### src/rtl/div_pkg.sv
// Shared types and defaults for the iterative restoring divider.
package div_pkg;

  localparam int unsigned DEF_DW = 16;
  localparam int unsigned DEF_VW = 8;

  typedef enum logic [1:0] {
    IDLE = 2'd0,
    RUN  = 2'd1,
    DONE = 2'd2
  } state_e;

  // Iteration counter width; never zero even for a 1-bit dividend.
  function automatic int unsigned cnt_width(input int unsigned w);
    return (w > 1) ? $clog2(w) : 1;
  endfunction

endpackage

### src/rtl/div_step.sv
// One radix-2 restoring division step on a VW+1 bit partial remainder.
module div_step #(
  parameter int unsigned VW = 8
) (
  input  logic [VW:0]   rem,
  input  logic          bit_in,
  input  logic [VW-1:0] divisor,
  output logic [VW:0]   rem_next,
  output logic          q_bit
);

  logic [VW:0] shifted;

  always_comb begin
    shifted  = {rem[VW-1:0], bit_in};
    // A set MSB means the true shifted value exceeds VW+1 bits, so it is surely >= divisor.
    q_bit    = rem[VW] | (shifted >= {1'b0, divisor});
    rem_next = q_bit ? (shifted - {1'b0, divisor}) : shifted;
  end

endmodule

### src/rtl/div_iter.sv
// Iterative unsigned divider: one quotient bit per cycle, valid/ready on both sides.
module div_iter
  import div_pkg::*;
#(
  parameter int unsigned DW = DEF_DW,
  parameter int unsigned VW = DEF_VW
) (
  input  logic          clk,
  input  logic          rst_n,
  input  logic          in_valid,
  output logic          in_ready,
  input  logic [DW-1:0] a,
  input  logic [VW-1:0] b,
  output logic          out_valid,
  input  logic          out_ready,
  output logic [DW-1:0] quotient,
  output logic [DW-1:0] remainder,
  output logic          div_zero
);

  localparam int unsigned CW = cnt_width(DW);

  state_e        state_q, state_d;
  logic [CW-1:0] cnt_q, cnt_d;
  logic [VW:0]   rem_q, rem_d;
  logic [DW-1:0] dvd_q, dvd_d;
  logic [VW-1:0] div_q, div_d;
  logic [DW-1:0] quo_q, quo_d;
  logic [DW-1:0] rmd_q, rmd_d;
  logic          dz_q, dz_d;

  logic [VW:0]   step_rem;
  logic          step_q;

  div_step #(
    .VW(VW)
  ) u_step (
    .rem      (rem_q),
    .bit_in   (dvd_q[DW-1]),
    .divisor  (div_q),
    .rem_next (step_rem),
    .q_bit    (step_q)
  );

  assign in_ready  = (state_q == IDLE);
  assign out_valid = (state_q == DONE);
  assign quotient  = quo_q;
  assign remainder = rmd_q;
  assign div_zero  = dz_q;

  always_comb begin
    state_d = state_q;
    cnt_d   = cnt_q;
    rem_d   = rem_q;
    dvd_d   = dvd_q;
    div_d   = div_q;
    quo_d   = quo_q;
    rmd_d   = rmd_q;
    dz_d    = dz_q;
    case (state_q)
      IDLE: begin
        if (in_valid) begin
          if (b == '0) begin
            state_d = DONE;
            quo_d   = '0;
            rmd_d   = a;
            dz_d    = 1'b1;
          end else begin
            state_d = RUN;
            rem_d   = '0;
            dvd_d   = a;
            div_d   = b;
            cnt_d   = CW'(DW - 1);
            dz_d    = 1'b0;
          end
        end
      end
      RUN: begin
        // Dividend bits leave at the MSB while quotient bits enter at the LSB.
        rem_d = step_rem;
        dvd_d = {dvd_q[DW-2:0], step_q};
        if (cnt_q == '0) begin
          state_d = DONE;
          quo_d   = {dvd_q[DW-2:0], step_q};
          rmd_d   = DW'(step_rem[VW-1:0]);
        end else begin
          cnt_d = cnt_q - 1'b1;
        end
      end
      DONE: begin
        if (out_ready) begin
          state_d = IDLE;
        end
      end
      default: state_d = IDLE;
    endcase
  end

  always_ff @(posedge clk or negedge rst_n) begin
    if (!rst_n) begin
      state_q <= IDLE;
      cnt_q   <= '0;
      rem_q   <= '0;
      dvd_q   <= '0;
      div_q   <= '0;
      quo_q   <= '0;
      rmd_q   <= '0;
      dz_q    <= 1'b0;
    end else begin
      state_q <= state_d;
      cnt_q   <= cnt_d;
      rem_q   <= rem_d;
      dvd_q   <= dvd_d;
      div_q   <= div_d;
      quo_q   <= quo_d;
      rmd_q   <= rmd_d;
      dz_q    <= dz_d;
    end
  end

endmodule

### config.mk
export PLATFORM = ihp-sg13g2
export DESIGN_NAME = div_iter
export DESIGN_NICKNAME = d
export VERILOG_FILES = /design/src/rtl/div_pkg.sv /design/src/rtl/div_step.sv /design/src/rtl/div_iter.sv
export SDC_FILE = /design/constraint.sdc
export NUM_CORES = 1
export LEC_CHECK = 0
export ABC_AREA = 1
export BUFFER_PORTS_ARGS = -buffer_cell sg13g2_buf_2
export CORE_MARGIN = 20
export CORE_UTILIZATION = 60
export CTS_BUF_LIST = sg13g2_buf_4 sg13g2_buf_8
export DETAILED_ROUTE_END_ITERATION = 10
export GPL_TIMING_DRIVEN = 0
export HOLD_SLACK_MARGIN = 0.02
export PLACE_DENSITY = 0.86
export RECOVER_POWER = 100
export SKIP_LAST_GASP = 1
export SLEW_MARGIN = 20
export SYNTH_ARGS = -nofsm -noshare
export SYNTH_HDL_FRONTEND = slang
export SYNTH_SLANG_ARGS = --single-unit
### constraint.sdc
create_clock -name clk -period 4 [get_ports clk]
set_input_delay 0.4 -clock clk [delete_from_list [all_inputs] [get_ports clk]]
set_output_delay 0.4 -clock clk [all_outputs]
set_load 0.05 [all_outputs]
Word level (Yosys, flattened, before mapping):

Index checks and enable logic that the tools add are counted.

* logic and storage cells: 56
* output and inout bits: 35
* register bits: 72
* input port bits: 28

* eq/ne operators: 8
* reductions and logical operators: 10
* bitwise operators: 2
* mux-type cells: 25
* $lt $le $gt $ge: 1
* $add $sub $neg: 2

Operators by type and width (number)
* 2-to-1 mux 16 bit: 8
* case mux 16 bit (2 select lines): 3
* 2-to-1 mux 9 bit: 3
* case mux 9 bit (2 select lines): 1
* 2-to-1 mux 4 bit: 3
* greater-or-equal comparator 9 x 8 -> 1 bit: 1
* AND reduction 3 bit: 3
* subtractor 9 x 8 -> 9 bit: 1
* logical NOT 8 bit: 1
* 2-to-1 mux 2 bit: 4
* != test 2 bit (second input constant): 4
* case mux 4 bit (2 select lines): 1
* AND reduction 4 bit: 2
* case mux 2 bit (3 select lines): 1
* logical NOT 4 bit: 1
* != test 2 x 1 -> 1 bit (second input constant): 2
* subtractor 4 x 1 -> 4 bit (second input constant): 1
* == test 2 x 1 -> 1 bit (second input constant): 1
* == test 2 bit (second input constant): 1
* logical NOT 2 bit: 1
* AND reduction 2 bit: 1
* nonzero test 2 bit: 1
* 2-to-1 mux 1 bit: 1
* inverter 1 bit: 1
* OR 1 bit: 1

Depth between registers and ports, before layout:

Gate-level depths: netlist (run 1).

* depth after elaboration: 5
* gate-level depth with buffers: 18

Hierarchy:

A second synthesis (run 1) with hierarchy kept.

* cell total of the unflattened synthesis: 448
* area, all modules: 7021.6 µm²

Modules (own cells, without submodules)
* div_iter: cells each 373, instances 1, sequential area each 3527.2 µm², area an instance 6279.6 µm²
* div_step: cells each 75, instances 1, sequential area each 0.0 µm², area an instance 742.0 µm²

Worst setup path before layout (run 1):

Ideal clock, no wire load.

* path kind: reg2reg
* start: reg div_q[0]
* end: reg rmd_q[0], in the netlist remainder[0]
* clock period less this slack: 1.402 ns
* path buffers: 1
* setup slack: 2.598 ns
* cell stages (with the launch flop): 18
* required time: 3.878 ns
* data arrival time: 1.280 ns
* setup time: 0.122 ns
* cell sequence: dfrbpq_1 > inv_2 > nor2_2 > o21ai_1 > nand2_1 > nand2_2 > nand2_2 > nand2_2 > nand2_2 > nand2_2 > nand2_2 > nand3_1 > nand3_1 > nand4_1 > buf_4 > nand3_1 > nand3_1 > a21oi_2

* longest elaborated chain between the ends: 5

Ends and longest elaborated chain
* start: declaration: RTL line div_iter.sv:27 `logic [VW-1:0] div_q, div_d;`
* start signal: assignment: RTL line div_iter.sv:114 `div_q <= div_d;`
* greater-or-equal comparator 9 x 8 -> 1 bit: RTL line div_step.sv:17 `q_bit = rem[VW] | (shifted >= {1'b0, divisor});`
* OR 1 bit: RTL line div_step.sv:17
* 2-to-1 mux 9 bit *: RTL line div_step.sv:18 `rem_next = q_bit ? (shifted - {1'b0, divisor}) : shifted;`
* 2-to-1 mux 16 bit *: RTL line div_iter.sv:82 `if (cnt_q == '0) begin`
* case mux 16 bit (2 select lines) *: RTL line div_iter.sv:60 `case (state_q)`
* end signal: assignment: RTL line div_iter.sv:116 `rmd_q <= rmd_d;`
* end: declaration: RTL line div_iter.sv:29 `logic [DW-1:0] rmd_q, rmd_d;`

Mark *: on every way between the ends. The rest lies on a longest branch, timed or not. The select of a mux whose other input is x is not followed.
A chain may end at the register's enable or synchronous reset.

Final worst setup path (run 1):

* start: reg div_q[0]
* end: reg dvd_q[0]

* longest elaborated chain between the ends: 3

Ends and longest elaborated chain
* greater-or-equal comparator 9 x 8 -> 1 bit: RTL line div_step.sv:17
* OR 1 bit: RTL line div_step.sv:17
* case mux 16 bit (2 select lines): RTL line div_iter.sv:60
* end signal: assignment: RTL line div_iter.sv:113 `dvd_q <= dvd_d;`
* end: declaration: RTL line div_iter.sv:26 `logic [DW-1:0] dvd_q, dvd_d;`

Every way passes these cells.

==> results of run 1 <==
-- how the worst max path moves through the flow --
stage                    from           end  slack, ns  cells after the start
floorplan            div_q[0]  remainder[0]       2.60                     17
global placement         b[6]      dvd_q[6]       2.23                      9
detailed placement       b[6]     dvd_q[11]       2.00                     11
CTS                 dvd_q[15]  remainder[0]       2.14                     18
global route         div_q[0]      dvd_q[0]       1.48                     19
finish               div_q[0]      dvd_q[0]       1.70                     19
-- per-layer routing --
metal | part of all wire [%] | routed length (µm)
Metal5 | 0 | 0
Metal2 | 52 | 6560
Metal3 | 45 | 5650
Metal4 | 3.3 | 414
-- final cells by class --
class | count | area share [%]
flip-flops and latches | 72 | 48.5
clock inverters | 8 | 0.599
multi-input cells | 229 | 30.4
repair buffers | 88 | 9.43
clock buffers | 17 | 5.39
inverters | 55 | 4.14
plain buffers | 14 | 1.52
-- worst max-delay path, stage by stage, from the launching register on --
cell and delay, ns:
dfrbpq_1 0.21, inv_1 0.06, nor2_1 0.12, o21ai_1 0.13, nand2_1 0.05, nand2_1 0.08, nand2_1 0.06, nand2_1 0.11
nand2_2 0.05, nand2_1 0.09, nand2_1 0.07, nand3_1 0.11, nand3_1 0.09, nand4_1 0.09, dlygate4sd2_1 0.25, buf_1 0.16
inv_1 0.18, nor2_1 0.12, o21ai_1 0.11, o21ai_1 0.05
-- per-stage QoR --
| stage | worst slack, ns | util [%] |
|---|---|---|
| 2_1_floorplan | 2.60 | - |
| 3_3_place_gp | 2.23 | 68.0 |
| 3_5_place_dp | 2.00 | 69.9 |
| 4_1_cts | 2.14 | 74.3 |
| 5_1_grt | 1.48 | 73.1 |
| 6_report | 1.70 | 73.1 |
-- placed cells by master, fill, tap and decap left out --
cell type / instances
a21oi_2: 1
nor3_1: 16
dfrbpq_1: 72
nand2_1: 49
nand2b_1: 1
xor2_1: 1
nor4_1: 2
buf_4: 1
nand4_1: 1
nor2b_1: 16
nand2_2: 3
buf_2: 27
nor2_1: 41
nand3_1: 5
buf_1: 74
dlygate4sd2_1: 1
mux2_1: 22
inv_1: 62
a21oi_1: 24
nor2_2: 1
o21ai_1: 26
a22oi_1: 9
buf_8: 16
xnor2_1: 11
inv_2: 1
-- state kept, by name, indices dropped and copies added, names as in the netlist --
| name | count |
|---|---|
| remainder | 16 |
| state_q | 2 |
| dvd_q | 16 |
| quotient | 16 |
| cnt_q | 4 |
| rem_q | 9 |
| div_q | 8 |
| div_zero | 1 |
-- logic make-up (layout without fill, tap and decap cells) --
group / after synthesis / count (layout) / share of synthesized area (%)
simple gates: 135 / 135 / 17.7
compound gates: 60 / 60 / 9.11
xor+xnor: 12 / 12 / 2.81
flops: 72 / 72 / 56.8
buf+inv: 69 / 182 / 7.13
mux: 22 / 22 / 6.43
==> out/metrics.csv, run 1 <==
stage,metric,value,unit
grt,Global Route Usage Sum,8.98,%
grt,vias in the first global route,2975,
layout,share of cells above drive strength 1,10.4,%
placed_design,DPL Wire Length,9910,µm
sta,min Tclk post-route,2.30,ns
floorplanning,core area,9950,µm²
grt,initial antenna violation count,0,
yosys,dominant cell type by area after synthesis,dfrbpq_1,
layout,fin area,7270,µm²
layout,P&R area growth vs syn,17.2,%
clocking,CTS tree,done,
sta,final hold vios,0,
worst_setup_path,"Data arrival, critical path",2.51,ns
grt,first-pass GRT wire length,19500,µm
min_path,Worst Hold End,div_q[7],
sta,max-fanout violation count,1,
clocking,Worst-Skew Late Latency,0.34,ns
placed_design,placed cell count,458,
yosys,ys flop type,dfrbpq_1,
drt,Final ANT Viol Nets,0,
placed_design,placed cell area,6960,µm²
sta,final period utilization,57.4,%
worst_setup_path,RR Endpoint,dvd_q[0],
placed_design,placer congestion estimate,0.504,
drt,WL/cell,26.1,µm
yosys,synthesized instance count,370,
drt,WL final,12600,µm
worst_setup_path,Crit. End Element,flop,
floorplanning,# Taps,0,
drt,vias per inst,5.98,
layout,register area,3530,µm²
clocking,Clock Path Buffers,2,
clocking,post_cts resized,0,
drt,vias post-DR,2889,
layout,antenna diode count,0,
clocking,CTS Hold Buffers Added,0,
clocking,"CTS clk-pin slew, worst paths",0.03,ns
floorplanning,die area,20100,µm²
worst_setup_path,worst reg-to-reg path cell count,19,
clocking,postcts setup bufs,0,
worst_setup_path,Setup Crit Path Kind,reg2reg,
sta,Hold Slack,0.228,ns
sta,Rel. slew slack,89.7,%
sta,Final Setup Violations,0,
worst_setup_path,CP Launch Type,flop,
yosys,sequential area share after synthesis,56.8,%
min_path,worst hold stages,3,
status,status,finished with violations,
drt,DRC violations left,0,
grt,largest net degree at the start of global routing,17,
clocking,clk sinks,72,
status,failing checks,max-fanout violations,
min_path,min-delay worst type,in2reg,
layout,Finished Layout Cells,483,
layout,NumNets Final,505,
worst_setup_path,r2r setup slk,1.70,ns
layout,area of the multi-input gates,2210,µm²
yosys,distinct cell type count after synthesis,25,
run,maxcap violations,0,
yosys,Synth Register Bits,72,
yosys,synthesized area,6210,µm²
clocking,H-tree depth,4,
floorplanning,Initial Utilization,62.4,%
sta,fmax,435,MHz
clocking,Root Driver,buf_4,
worst_setup_path,CP max FO,8,
yosys,Post-synth top cells,"dfrbpq_1 (72), inv_1 (52), nand2_1 (44), nor2_1 (39), o21ai_1 (26)",
grt,Metal2 Use GR,23.5,%
yosys,total number of yosys warnings,1,
sta,RSZ-0062 raised after global routing,false,
grt,Overflow after GRT,0,
sta,Slew @ Worst Pin,0.258,ns
placed_design,PortBufs,62,
grt,busiest grt layer,Metal2,
sta,final setup TNS,0,ns
floorplanning,# IOs,63,
drt,DRT iter0 DRCs,205,
yosys,Avg Synthesized Cell Area,16.8,µm²
yosys,"Net Count, Synth",398,
sta,"Slew Viols, Final",0,
worst_setup_path,Critical Path RT,4.21,ns
grt,Metal4 usage,0,%
layout,Fill cells,445,
clocking,cts bufs inserted,17,
drt,first-pass iteration count of the detailed router,4,
yosys,largest cells by area after synthesis,"dfrbpq_1 (57%), mux2_1 (6.4%), nand2_1 (5.1%)",
grt,Metal3 Usage GRT,13.6,%
floorplanning,# rows,26,
floorplanning,Die Width,142,µm
worst_setup_path,RR Startpoint,div_q[0],
sta,Post-Route Skew,0.0134,ns
min_path,HP Start,b[7],
floorplanning,Die Height,142,µm
yosys,Yosys top cell area share,56.8,%
yosys,"count leader, synth",dfrbpq_1,
Power of run 1 is not shown: default switching activity piles up to over one toggle a cycle in this logic, so the estimate is an artifact.
==> run 2, diff against run 1 <==
--- a/config.mk
+++ b/config.mk
@@ -8,12 +8,12 @@
 export ABC_AREA = 1
 export BUFFER_PORTS_ARGS = -buffer_cell sg13g2_buf_2
 export CORE_MARGIN = 20
-export CORE_UTILIZATION = 60
+export CORE_UTILIZATION = 57
 export CTS_BUF_LIST = sg13g2_buf_4 sg13g2_buf_8
 export DETAILED_ROUTE_END_ITERATION = 10
 export GPL_TIMING_DRIVEN = 0
 export HOLD_SLACK_MARGIN = 0.02
-export PLACE_DENSITY = 0.86
+export PLACE_DENSITY = 0.82
 export RECOVER_POWER = 100
 export SKIP_LAST_GASP = 1
 export SLEW_MARGIN = 20
==> constraint.sdc (replaced) <==
create_clock -name clk -period 2.4 [get_ports clk]
set_input_delay 0.24 -clock clk [delete_from_list [all_inputs] [get_ports clk]]
set_output_delay 0.24 -clock clk [all_outputs]
set_load 0.05 [all_outputs]
==> run 2 against run 1 <==
  * The flow still finishes with violations (max-fanout violations)
  * First-iteration DRC count shrank 19%
  * Flip-flop and latch count is the same
  * Core utilization shrank 1.8 points
  * Sequential share of layout area shrank 0.18 points
  * Clock skew shrank 0.0078 ns
  * Global-route usage shrank 0.53 points
  * Clock-buffer cell count is the same
  * Fmax grew 14%
  * Critical path depth is the same
  * Worst setup slack lost 1.3 ns
  * Hold slack lost 0.15 ns
  * Critical path type unchanged
  * Highest routed layer is now Metal5
==> out/metrics.csv, run 2 (synthesized netlist as in run 1, its figures left out) <==
stage,metric,value,unit
status,status,finished with violations,
status,failing checks,max-fanout violations,
layout,"commonest non-fill, non-tap cell in the layout",buf_1,
clocking,CTS tree,done,
min_path,worst hold stages,3,
placed_design,PortBufs,62,
worst_setup_path,RR Startpoint,div_q[0],
floorplanning,# IOs,63,
run,maxcap violations,0,
clocking,postcts setup bufs,0,
worst_setup_path,crit-path cells,inv_2 -> nor2_1 -> o21ai_1 -> nand2_1 -> nand2_2 -> nand2_1 -> nand2_2 -> nand2_2 -> nand2_2 -> nand2_2 -> nand3_1 -> nand3_1 -> nand4_1 -> buf_4 -> buf_1 -> inv_1 -> nand2_1 -> nand2_1 -> a22oi_1,
placed_design,placed cell count,459,
sta,"Slew Viols, Final",0,
floorplanning,Die Height,144,µm
drt,WL/cell,25.9,µm
sta,final setup TNS,0,ns
drt,Final ANT Viol Nets,0,
floorplanning,die area,20800,µm²
sta,RSZ-0062 raised after global routing,false,
layout,most frequent cells in the layout,"buf_1 (75), dfrbpq_1 (72), inv_1 (61), nand2_1 (45), nor2_1 (40)",
worst_setup_path,RR Endpoint,remainder[6],
drt,DRT iter0 DRCs,166,
floorplanning,# Taps,0,
sta,Rel. slew slack,89.7,%
sta,Slew @ Worst Pin,0.257,ns
placed_design,DPL Wire Length,9980,µm
drt,WL final,12500,µm
worst_setup_path,Buf/Inv on CP,4,
layout,Finished Layout Cells,484,
worst_setup_path,CP top delay family,simple AND/OR/NAND/NOR gates,
min_path,Worst Hold End,div_q[1],
worst_setup_path,Max stage delay on crit path,0.21,ns
min_path,HP Start,b[1],
clocking,"CTS clk-pin slew, worst paths",0.03,ns
layout,share of cells above drive strength 1,11.8,%
layout,P&R area growth vs syn,17.6,%
clocking,Worst-Skew Late Latency,0.34,ns
sta,Post-Route Skew,0.00561,ns
sta,final hold vios,0,
grt,initial antenna violation count,0,
worst_setup_path,r2r setup slk,0.39,ns
floorplanning,Die Width,144,µm
grt,Overflow after GRT,0,
worst_setup_path,CP max FO,8,
layout,fin area,7300,µm²
clocking,clk sinks,72,
placed_design,placer congestion estimate,0.537,
clocking,CTS Hold Buffers Added,0,
sta,final period utilization,83.8,%
worst_setup_path,worst reg-to-reg path cell count,19,
worst_setup_path,Critical Path RT,2.60,ns
floorplanning,Initial Utilization,60.7,%
clocking,H-tree depth,4,
clocking,Clock Path Buffers,2,
grt,vias in the first global route,2966,
clocking,Root Driver,buf_4,
clocking,post_cts resized,0,
layout,antenna diode count,0,
layout,utilization after layout,71.3,%
layout,NumNets Final,506,
sta,max-fanout violation count,1,
placed_design,placed cell area,6970,µm²
worst_setup_path,"Data arrival, critical path",2.21,ns
worst_setup_path,Critical-path top delay cell,dfrbpq_1,
sta,Final Setup Violations,0,
worst_setup_path,CP Launch Type,flop,
drt,vias per inst,5.88,
drt,DRC violations left,0,
worst_setup_path,most frequent CP cell,nand2_2,
sta,fmax,497,MHz
grt,Global Route Usage Sum,8.45,%
min_path,min-delay worst type,in2reg,
grt,first-pass GRT wire length,19600,µm
worst_setup_path,Crit. End Element,flop,
floorplanning,core area,10200,µm²
drt,vias post-DR,2844,
sta,min Tclk post-route,2.01,ns
grt,largest net degree at the start of global routing,17,
worst_setup_path,Setup Crit Path Kind,reg2reg,
floorplanning,# rows,26,
clocking,cts bufs inserted,17,
drt,first-pass iteration count of the detailed router,4,
## run 2: cell types whose count changed in the layout (fill, tap and decap cells not counted), sizes merged
cell         delta
dlygate4sd2     -1
buf             +2
## run 2: final cells by class
| cell class | instances | area [µm²] |
|---|---|---|
| Inverter | 55 | 303 |
| Multi-Input combinational cell | 229 | 2230 |
| Buffer | 14 | 111 |
| Fill cell | 473 | 2940 |
| Clock buffer | 17 | 392 |
| Timing Repair Buffer | 89 | 693 |
| Sequential cell | 72 | 3530 |
| Clock inverter | 8 | 43.5 |
## run 2: per-layer routing
layer / GRT usage [%] / wire length (µm) / vias to the layer above
Metal1: - / - / 1464
Metal2: 21.0 / 6570 / 1317
Metal3: 13.7 / 5640 / 59
Metal4: 0 / 291 / 4
Metal5: 0 / 28 / -
## run 2: worst max path at each step
| stage | from | endpoint | slack, ns | cells after the start |
|---|---|---|---|---|
| CTS | div_q[0] | remainder[5] | 0.52 | 18 |
| finish | div_q[0] | remainder[6] | 0.39 | 19 |
| floorplan | div_q[0] | remainder[0] | 1.0 | 17 |
| global placement | b[6] | dvd_q[6] | 0.79 | 9 |
| global route | div_q[0] | dvd_q[0] | 0.18 | 19 |
| detailed placement | b[6] | dvd_q[14] | 0.56 | 11 |
## run 2: stage by stage
step / setup WS, ns / hold WS, ns
after floorplan: 0.998 / 0.268
after global placement: 0.786 / 0.275
after detailed placement: 0.555 / 0.285
after CTS: 0.517 / 0.0581
after global routing: 0.180 / 0.0530
final: 0.388 / 0.0746
## run 2: worst min-delay path: stages
cell	delay [ns]
buf_2	0.06
nand2_1	0.04
o21ai_1	0.04
Power of run 2 is left out for the same reason.
==> run 3, diff against run 2 <==
==> constraint.sdc (replaced) <==
create_clock -name clk -period 2 [get_ports clk]
set_input_delay 0.2 -clock clk [delete_from_list [all_inputs] [get_ports clk]]
set_output_delay 0.2 -clock clk [all_outputs]
set_load 0.05 [all_outputs]
==> run 3 against run 2 <==
  * The flow still finishes with violations (max-fanout violations)
  * Via count up 1.1%
  * Global-route usage is essentially flat
  * Critical path type is now in2reg
  * Flip-flop and latch count unchanged
  * Routed wire length is 1.5% higher
  * Critical endpoint is now dvd_q[14]
  * Final cell count is 0.83% higher
  * Final area is 1.1% higher
  * Clock skew hardly changed
  * Worst setup slack got worse by 0.28 ns
==> out/metrics.csv, run 3 (synthesized netlist as in run 1, its figures left out) <==
stage,metric,value,unit
floorplanning,core area,10200,µm²
placed_design,placer congestion estimate,0.537,
sta,min Tclk post-route,1.89,ns
grt,largest net degree at the start of global routing,17,
grt,Overflow after GRT,0,
worst_setup_path,CP max FO,8,
clocking,Root Driver,buf_4,
placed_design,PortBufs,62,
clocking,H-tree depth,4,
worst_setup_path,CP top delay family,buffers and inverters,
drt,Final ANT Viol Nets,0,
clocking,"CTS clk-pin slew, worst paths",0.03,ns
placed_design,DPL Wire Length,9980,µm
run,maxcap violations,0,
worst_setup_path,Buf/Inv on CP,7,
sta,Hold Slack,0.0408,ns
floorplanning,# IOs,63,
floorplanning,Die Width,144,µm
layout,area of the multi-input gates,2230,µm²
drt,DR WL Metal3,5710,µm
min_path,min-delay worst type,in2reg,
layout,utilization after layout,72.1,%
status,status,finished with violations,
clocking,clk sinks,72,
layout,share of cells above drive strength 1,12.1,%
layout,most frequent cells in the layout,"buf_1 (74), dfrbpq_1 (72), inv_1 (60), nand2_1 (45), nor2_1 (40)",
clocking,cts bufs inserted,17,
worst_setup_path,Crit. End Element,flop,
drt,DRC violations left,0,
sta,Final Setup Violations,0,
worst_setup_path,Critical-path top delay cell,dlygate4sd3_1,
sta,fmax,528,MHz
grt,vias in the first global route,2975,
sta,final hold vios,0,
drt,WL/cell,26.1,µm
sta,Slew @ Worst Pin,0.254,ns
floorplanning,# rows,26,
grt,initial antenna violation count,0,
sta,max-fanout violation count,1,
worst_setup_path,Critical Path RT,2.21,ns
worst_setup_path,Setup Crit Path Kind,in2reg,
drt,vias post-DR,2876,
floorplanning,# Taps,0,
drt,vias per inst,5.89,
status,failing checks,max-fanout violations,
drt,WL final,12700,µm
layout,"commonest non-fill, non-tap cell in the layout",buf_1,
clocking,Clock Path Buffers,2,
worst_setup_path,r2r setup slk,0.17,ns
placed_design,DP Worst Slack,0.158,ns
worst_setup_path,crit-path cells,dlygate4sd3_1 -> buf_2 -> nor4_1 -> nand2_1 -> nand3_1 -> inv_1 -> nor2_1 -> buf_1 -> buf_1 -> buf_1 -> buf_1 -> a21oi_1,
drt,wire length on Metal2,6660,µm
drt,WL Metal4,345,µm
layout,Fill cells,470,
drt,DRT iter0 DRCs,161,
floorplanning,die area,20800,µm²
layout,antenna diode count,0,
sta,final period utilization,94.7,%
sta,final setup TNS,0,ns
worst_setup_path,most frequent CP cell,buf_1,
sta,Final WS setup,0.105,ns
layout,NumNets Final,510,
worst_setup_path,"Data arrival, critical path",2.10,ns
sta,RSZ-0062 raised after global routing,false,
clocking,CTS tree,done,
floorplanning,Initial Utilization,60.7,%
worst_setup_path,Max stage delay on crit path,0.37,ns
grt,first-pass GRT wire length,19600,µm
layout,register area,3530,µm²
grt,Global Route Usage Sum,8.47,%
floorplanning,Die Height,144,µm
clocking,postcts setup bufs,0,
sta,Rel. slew slack,89.9,%
clocking,Worst-Skew Late Latency,0.34,ns
sta,Post-Route Skew,0.00569,ns
layout,P&R area growth vs syn,18.9,%
worst_setup_path,CP Launch Type,input pin,
sta,"Slew Viols, Final",0,
drt,first-pass iteration count of the detailed router,4,
-- run 3: metal layers --
| metal | GRT usage [%] | vias up | part of all wire [%] |
|---|---|---|---|
| Metal3 | 13.7 | 79 | 45 |
| Metal4 | 0 | 0 | 2.7 |
| Metal2 | 21.1 | 1325 | 52 |
| Metal1 | - | 1472 | - |
| Metal5 | 0 | - | 0 |
-- run 3: final cells by class --
class | count | share of cell area [%]
buffer | 14 | 1.50
inverter | 55 | 4.28
timing repair buffer | 93 | 10.3
multi-input combinational | 229 | 30.2
sequential | 72 | 47.8
clock inverter | 8 | 0.590
clock buffer | 17 | 5.31
-- run 3: final timing paths --
| kind | startpoint | to | depth (start not counted) |
|---|---|---|---|
| worst max-delay path | b[7] | dvd_q[14] | 12 |
| worst min-delay path | b[5] | div_q[5] | 3 |
| worst max register to register | div_q[0] | remainder[5] | 18 |
| worst min register to register | div_zero | div_zero | 2 |
| max in group asynchronous | rst_n | dvd_q[8] | 4 |
| min in group asynchronous | rst_n | remainder[4] | 2 |
-- run 3: timing repair --
item                       CTS  global route
setup endpoints to repair    0             4
gates resized for setup      0             1
hold endpoints to repair     1             3
hold buffers                 1             3
-- run 3: metrics by stage --
stage | instances | area, µm²
after CTS | 485 | 7420
after global routing | 488 | 7380
final | 488 | 7380
after floorplan | 370 | 6210
after global placement | 432 | 6770
after detailed placement | 459 | 6970
-- run 3: tightest hold or removal path: stages --
cell     delay [ns]
buf_2          0.06
nand2_1        0.04
o21ai_1        0.04
Power of run 3 is left out for the same reason.
